**config.mk**
```make
export PLATFORM = ihp-sg13g2
export DESIGN_NAME = lcd_ci_sequencer_flat
export DESIGN_NICKNAME = d
export VERILOG_FILES = /design/src/rtl/lcd_ci_sequencer_if.sv /design/src/rtl/lcd_ci_sequencer.sv /design/src/flat_wrapper.sv
export SDC_FILE = /design/constraint.sdc
export NUM_CORES = 1
export LEC_CHECK = 0
export BUFFER_PORTS_ARGS = -buffer_cell sg13g2_buf_4
export CORE_ASPECT_RATIO = 1.75
export CORE_MARGIN = 24
export CORE_UTILIZATION = 40
export CTS_CLUSTER_SIZE = 5
export DETAILED_ROUTE_END_ITERATION = 10
export SYNTH_ARGS = -nofsm -noshare
export SYNTH_HDL_FRONTEND = slang
export SYNTH_SLANG_ARGS = --single-unit
```
**constraint.sdc**
```tcl
create_clock -name clk -period 2.7 [get_ports clk]
set_clock_uncertainty 0.2 [all_clocks]
set_input_delay 0.54 -clock clk [delete_from_list [all_inputs] [get_ports clk]]
set_output_delay 0.54 -clock clk [all_outputs]
set_load 0.01 [all_outputs]
```
**src/rtl/lcd_ci_sequencer_if.sv**
```systemverilog
// lcd_ci_sequencer_if: custom-instruction handshake between the Nios II core (master) and the LCD sequencer (slave).
interface lcd_ci_sequencer_if;
   logic        clk_en;
   logic        start;
   logic        done;
   logic [31:0] dataa;
   logic [31:0] datab;
   logic [31:0] result;
   modport master (output clk_en, start, dataa, datab, input result, done);
   modport slave (input clk_en, start, dataa, datab, output result, done);
endinterface

```
**src/rtl/lcd_ci_sequencer.sv**
```systemverilog
// lcd_ci_sequencer: Nios II custom-instruction HD44780 write sequencer with backlight and illegal-opcode return.
// Define LCD_NIBBLE_EN for 4-bit bus mode (high nibble then low nibble on db[7:4]).
module lcd_ci_sequencer #(
   parameter int SETUP_CYC     = 4,
   parameter int EN_HIGH_CYC   = 25,
   parameter int HOLD_CYC      = 25,
   parameter int EXEC_CYC      = 2000,
   parameter int LONG_EXEC_CYC = 82000,
   parameter int CNT_W         = 17
) (
   input  logic              clk,
   input  logic              reset,
   lcd_ci_sequencer_if.slave ci,
   output logic              bl,
   output logic              rs,
   output logic              rw,
   output logic              en,
   output logic [7:0]        db
);
   typedef enum logic [2:0] {IDLE, SETUP, PULSE, HOLD, EXEC, DONE} state_t;
   localparam logic [CNT_W-1:0] C_SETUP = CNT_W'(SETUP_CYC - 1);
   localparam logic [CNT_W-1:0] C_EN    = CNT_W'(EN_HIGH_CYC - 1);
   localparam logic [CNT_W-1:0] C_HOLD  = CNT_W'(HOLD_CYC - 1);
   localparam logic [CNT_W-1:0] C_EXEC  = CNT_W'(EXEC_CYC - 1);
   localparam logic [CNT_W-1:0] C_LONG  = CNT_W'(LONG_EXEC_CYC - 1);
   state_t           state_q, state_d;
   logic [CNT_W-1:0] cnt_q, cnt_d;
   logic [31:0]      pay_q, pay_d, result_q, result_d;
   logic [1:0]       left_q, left_d;
   logic [2:0]       tot_q, tot_d;
   logic             done_q, done_d, bl_q, bl_d, rs_q, rs_d, en_q, en_d;
   logic [7:0]       db_q, db_d;
   logic             long_exec;
   logic             unused;
   // Clear (0x01) and home (0x02/0x03) need the long execution wait.
   assign long_exec = !rs_q && pay_q[7:2] == 6'd0 && pay_q[1:0] != 2'd0;
   assign unused = ^ci.dataa[31:5];
`ifdef LCD_NIBBLE_EN
   logic lo_q, lo_d;
   function automatic logic [7:0] bus(input logic [7:0] b);
      return b & 8'hF0;
   endfunction
`else
   function automatic logic [7:0] bus(input logic [7:0] b);
      return b;
   endfunction
`endif
   always_comb begin
      state_d  = state_q;
      cnt_d    = cnt_q;
      pay_d    = pay_q;
      result_d = result_q;
      left_d   = left_q;
      tot_d    = tot_q;
      done_d   = done_q;
      bl_d     = bl_q;
      rs_d     = rs_q;
      en_d     = en_q;
      db_d     = db_q;
`ifdef LCD_NIBBLE_EN
      lo_d     = lo_q;
`endif
      if (ci.clk_en) begin
         done_d = 1'b0;
         case (state_q)
            IDLE: if (ci.start) begin
               pay_d  = ci.datab;
               left_d = ci.dataa[2:0] == 3'd2 ? ci.dataa[4:3] : 2'd0;
               tot_d  = {1'b0, left_d} + 3'd1;
               if (ci.dataa[2:0] <= 3'd2) begin
                  rs_d    = ci.dataa[2:0] != 3'd0;
                  db_d    = bus(ci.datab[7:0]);
                  cnt_d   = C_SETUP;
                  state_d = SETUP;
               end else begin
                  bl_d     = ci.dataa[2:0] == 3'd3 ? ci.datab[0] : bl_q;
                  result_d = ci.dataa[2:0] == 3'd3 ? 32'd0 : 32'hFFFF_FFFF;
                  done_d   = 1'b1;
                  state_d  = DONE;
               end
            end
            SETUP: if (cnt_q != '0) cnt_d = cnt_q - CNT_W'(1);
               else begin
                  en_d    = 1'b1;
                  cnt_d   = C_EN;
                  state_d = PULSE;
               end
            PULSE: if (cnt_q != '0) cnt_d = cnt_q - CNT_W'(1);
               else begin
                  en_d    = 1'b0;
                  cnt_d   = C_HOLD;
                  state_d = HOLD;
               end
            HOLD: if (cnt_q != '0) cnt_d = cnt_q - CNT_W'(1);
`ifdef LCD_NIBBLE_EN
               else if (!lo_q) begin
                  lo_d    = 1'b1;
                  db_d    = {pay_q[3:0], 4'h0};
                  cnt_d   = C_SETUP;
                  state_d = SETUP;
               end
`endif
               else begin
`ifdef LCD_NIBBLE_EN
                  lo_d    = 1'b0;
`endif
                  db_d    = 8'd0;
                  cnt_d   = long_exec ? C_LONG : C_EXEC;
                  state_d = EXEC;
               end
            EXEC: if (cnt_q != '0) cnt_d = cnt_q - CNT_W'(1);
               else if (left_q != 2'd0) begin
                  left_d  = left_q - 2'd1;
                  pay_d   = pay_q >> 8;
                  db_d    = bus(pay_q[15:8]);
                  cnt_d   = C_SETUP;
                  state_d = SETUP;
               end else begin
                  result_d = {29'd0, tot_q};
                  done_d   = 1'b1;
                  state_d  = DONE;
               end
            default: state_d = IDLE;
         endcase
      end
   end
   always_ff @(posedge clk or posedge reset) begin
      if (reset) begin
         state_q  <= IDLE;
         cnt_q    <= '0;
         pay_q    <= '0;
         result_q <= '0;
         left_q   <= '0;
         tot_q    <= '0;
         done_q   <= 1'b0;
         bl_q     <= 1'b0;
         rs_q     <= 1'b0;
         en_q     <= 1'b0;
         db_q     <= '0;
`ifdef LCD_NIBBLE_EN
         lo_q     <= 1'b0;
`endif
      end else begin
         state_q  <= state_d;
         cnt_q    <= cnt_d;
         pay_q    <= pay_d;
         result_q <= result_d;
         left_q   <= left_d;
         tot_q    <= tot_d;
         done_q   <= done_d;
         bl_q     <= bl_d;
         rs_q     <= rs_d;
         en_q     <= en_d;
         db_q     <= db_d;
`ifdef LCD_NIBBLE_EN
         lo_q     <= lo_d;
`endif
      end
   end
   assign ci.done   = done_q;
   assign ci.result = result_q;
   assign bl = bl_q;
   assign rs = rs_q;
   assign rw = 1'b0;
   assign en = en_q;
   assign db = db_q;
endmodule
```
**src/flat_wrapper.sv**
```systemverilog
// flat-port wrapper written by rule: the top's interface ports become plain ports
module lcd_ci_sequencer_flat 
#(
   parameter int SETUP_CYC     = 4,
   parameter int EN_HIGH_CYC   = 25,
   parameter int HOLD_CYC      = 25,
   parameter int EXEC_CYC      = 2000,
   parameter int LONG_EXEC_CYC = 82000,
   parameter int CNT_W         = 17
)
  (clk, reset, bl, rs, rw, en, db, ci_clk_en, ci_start, ci_dataa, ci_datab, ci_result, ci_done);
  lcd_ci_sequencer_if ci_i ();
  input  logic clk;
  input  logic reset;
  output logic bl;
  output logic rs;
  output logic rw;
  output logic en;
  output logic [7:0] db;
  input wire logic [$bits(ci_i.clk_en)-1:0] ci_clk_en;
  input wire logic [$bits(ci_i.start)-1:0] ci_start;
  input wire logic [$bits(ci_i.dataa)-1:0] ci_dataa;
  input wire logic [$bits(ci_i.datab)-1:0] ci_datab;
  output wire logic [$bits(ci_i.result)-1:0] ci_result;
  output wire logic [$bits(ci_i.done)-1:0] ci_done;
  assign ci_i.clk_en = ci_clk_en;
  assign ci_i.start = ci_start;
  assign ci_i.dataa = ci_dataa;
  assign ci_i.datab = ci_datab;
  assign ci_result = ci_i.result;
  assign ci_done = ci_i.done;
  lcd_ci_sequencer #(.SETUP_CYC(SETUP_CYC), .EN_HIGH_CYC(EN_HIGH_CYC), .HOLD_CYC(HOLD_CYC), .EXEC_CYC(EXEC_CYC), .LONG_EXEC_CYC(LONG_EXEC_CYC), .CNT_W(CNT_W)) u_core (.clk(clk), .reset(reset), .ci(ci_i), .bl(bl), .rs(rs), .rw(rw), .en(en), .db(db));
endmodule
```
==> metrics <==
outcome complete, but fails checks; violated checks max-fanout violations; largest net degree at the start of global routing 17; clk sinks 73; Post CTS Setup Buffer Count 0; nets@finish 626; Avg Vias per Cell 6.110; Worst Setup End Kind register; final hold viol count 0; Top Ports 113; flip-flop and latch count after synthesis 73; FF/Latch Area 3576 µm²; Fmax about 470 MHz; first-pass GRT wire length 23590 µm; # Max-Cap Violations 0; post-route minimum period between 2 and 2.5 ns; leakage 597.4 nW; CP startpoint kind register; die area roughly 33000 µm²; Core Region ~17000 µm²; RSZ-0062 raised after global routing no; Crit Path Max Fanout 8; Final Setup Violations 0; Starting Density 40.76%; Resize count post-CTS 0; most frequent cells in the layout 84 x buf_4, 73 x dfrbpq_1, 62 x o21ai_1, 55 x a21oi_1, 52 x nor2_1; clk slew on worst S/H paths 0.03 ns; CTS tree done; synth unique cells 30; post-detail-place hpwl 12150 µm; GRT overflow 0; Post-DRT Antenna Nets 0; Hold Slack a little under 0.09 ns; port buffer count 84; multi-input logic area 2914 µm²; area of placed instances around 8200 µm²; # hold bufs at CTS 0; clk buf depth 2; Post-Syn Area approximately 7100 µm²; critical path cell sequence or4_1 -> nor3_1 -> nand3_1 -> o21ai_1 -> buf_2 -> buf_1 -> mux2_1; Synth Area per Inst ~16 µm²; commonest non-fill, non-tap cell in the layout buf_4; synth warn 1; FILL cells 971; final period utilization 78.74%; Critical Path RT roughly 2.7 ns; worst skew pair latency slightly below 0.3 ns; Syn-to-layout area delta 27.05%; max-fanout violation count 1; final instance area 9034 µm²; Max Slew Vio Count 0; num rows 46; share of cells above drive strength 1 about a fifth; setup TNS 0 ns; crit-path max cell delay around 0.33 ns; tap cells 0; final setup margin 0.5740 ns; CTS Buf Count 17; Die Width 148.8 µm; initial antenna violation count 0; sequential area share after synthesis approximately half; WP data arrival between 2 and 2.5 ns; routed len/inst 26.75 µm; slowest stage cell, crit path o21ai_1; synthesized instance count roughly 460; pre-CTS WS slightly below 0.5 ns; H-tree depth 4; initial drt markers between 150 and 200; ANT cells 0; Vias around 3400; crit path kind reg -> reg; Mapped Nets around 530; Initial DRT Pass Iterations 4; Pwr Density 483.7 nW/µm²; total wire length roughly 15000 µm; CTS Root Cell buf_8; GP Congestion approximately 0.56; global-route usage over all layers 6.427%; Chip Height between 200 and 250 µm; Worst-Margin Slew ~0.44 ns; Slew headroom 82.45%; vias in the first global route around 3500; worst min path class reg -> reg; post-route DRC violation count 0; peak supply drop roughly 11 mV
==> critical path, delay by kind of cell, from the launching register on <==
family,cells,cell delay [ns]
compound gates,1,0.33
buf+inv,2,0.37
flops,1,0.20
mux,1,0.19
simple gates,3,0.73
==> registers in the layout, indices dropped and copies added (netlist names) <==
signal,count
u_core.pay_q,32
u_core.cnt_q,17
u_core.db,8
u_core.ci.result,4
u_core.state_q,3
u_core.tot_q,3
u_core.left_q,2
u_core.bl,1
u_core.ci.done,1
u_core.en,1
u_core.rs,1
==> metal layers <==
layer	up-vias	GRT usage, %	wire length (µm)	share of wire [%]
Metal3	77	9.669	6239	41
Metal2	1558	16.64	8251	55
Metal4	0	0.1082	570	3.8
Metal5	-	0	0	0
Metal1	1805	-	-	-
==> cell type report <==
type | instances | area share (%)
Inverter | 24 | 1.446
Multi-Input combinational cell | 303 | 32.26
Clock inverter | 7 | 0.4218
Sequential cell | 73 | 39.59
Clock buffer | 17 | 8.295
Tie cell | 1 | 0.08034
Timing Repair Buffer | 138 | 17.92
==> power by group <==
group          total (W)  switching, W  internal, W
Clock            0.00126      0.000368     0.000893
Sequential       0.00219      0.000157      0.00203
Combinational   0.000918      0.000433     0.000485
Total            0.00437      0.000958      0.00341
==> synth_stat cells (all sizes together) <==
cell type  number  share of area [%]
dfrbpq         73                 50
o21ai          62                7.9
buf            56                6.8
a21oi          55                7.0
nor2           52                5.3
nand2          30                3.1
inv            24                1.8
mux2           18                4.6
nand3          15                1.9
a21o           12                2.1
and2           10                1.3
nor3            9                1.1
nand2b          6               0.77
nor4            6                1.1
or2             5               0.64
or4             4               0.82
a22oi           3               0.46
nand4           3               0.46
or3             3               0.54
a221oi          2               0.41
and3            2               0.36
and4            2               0.41
nand3b          2               0.36
nor2b           1               0.13
tielo           1               0.10
xor2            1               0.20
==> path summary, 6_finish.rpt <==
kind | from | endpoint | slack [ns] | depth (start not counted)
max in group asynchronous | reset | u_core.cnt_q[0]$_DFFE_PP0P_ | 1.25 | 5
hold reg to reg | u_core.db[1]$_DFFE_PP0P_ | u_core.db[1]$_DFFE_PP0P_ | 0.09 | 2
setup / recovery | u_core.cnt_q[9]$_DFFE_PP0P_ | u_core.pay_q[15]$_DFFE_PP0P_ | 0.57 | 7
min in group asynchronous | reset | u_core.pay_q[11]$_DFFE_PP0P_ | 0.40 | 2
setup reg to reg | u_core.cnt_q[9]$_DFFE_PP0P_ | u_core.pay_q[15]$_DFFE_PP0P_ | 0.57 | 7
hold / removal | u_core.db[1]$_DFFE_PP0P_ | u_core.db[1]$_DFFE_PP0P_ | 0.09 | 2
==> kinds of logic (layout without fill, tap and decap cells) <==
| kind of cell | after synthesis | count (layout) | synth area share, % |
|---|---|---|---|
| xor+xnor | 1 | 1 | 0.2041 |
| flops | 73 | 73 | 50.29 |
| buf+inv | 80 | 186 | 8.625 |
| compound gates | 134 | 134 | 17.94 |
| other cells | 1 | 1 | 0.1021 |
| simple gates | 150 | 150 | 18.24 |
| mux | 18 | 18 | 4.593 |
==> through the flow <==
step	util (%)	power (W)	cells
after floorplan	-	0.002679	457
after global placement	47.27	0.003102	539
after detailed placement	47.27	0.003132	539
after CTS	51.79	0.004409	563
after global routing	51.79	0.004571	563
final	51.79	0.004370	563
(Power assumes the default switching activity.)
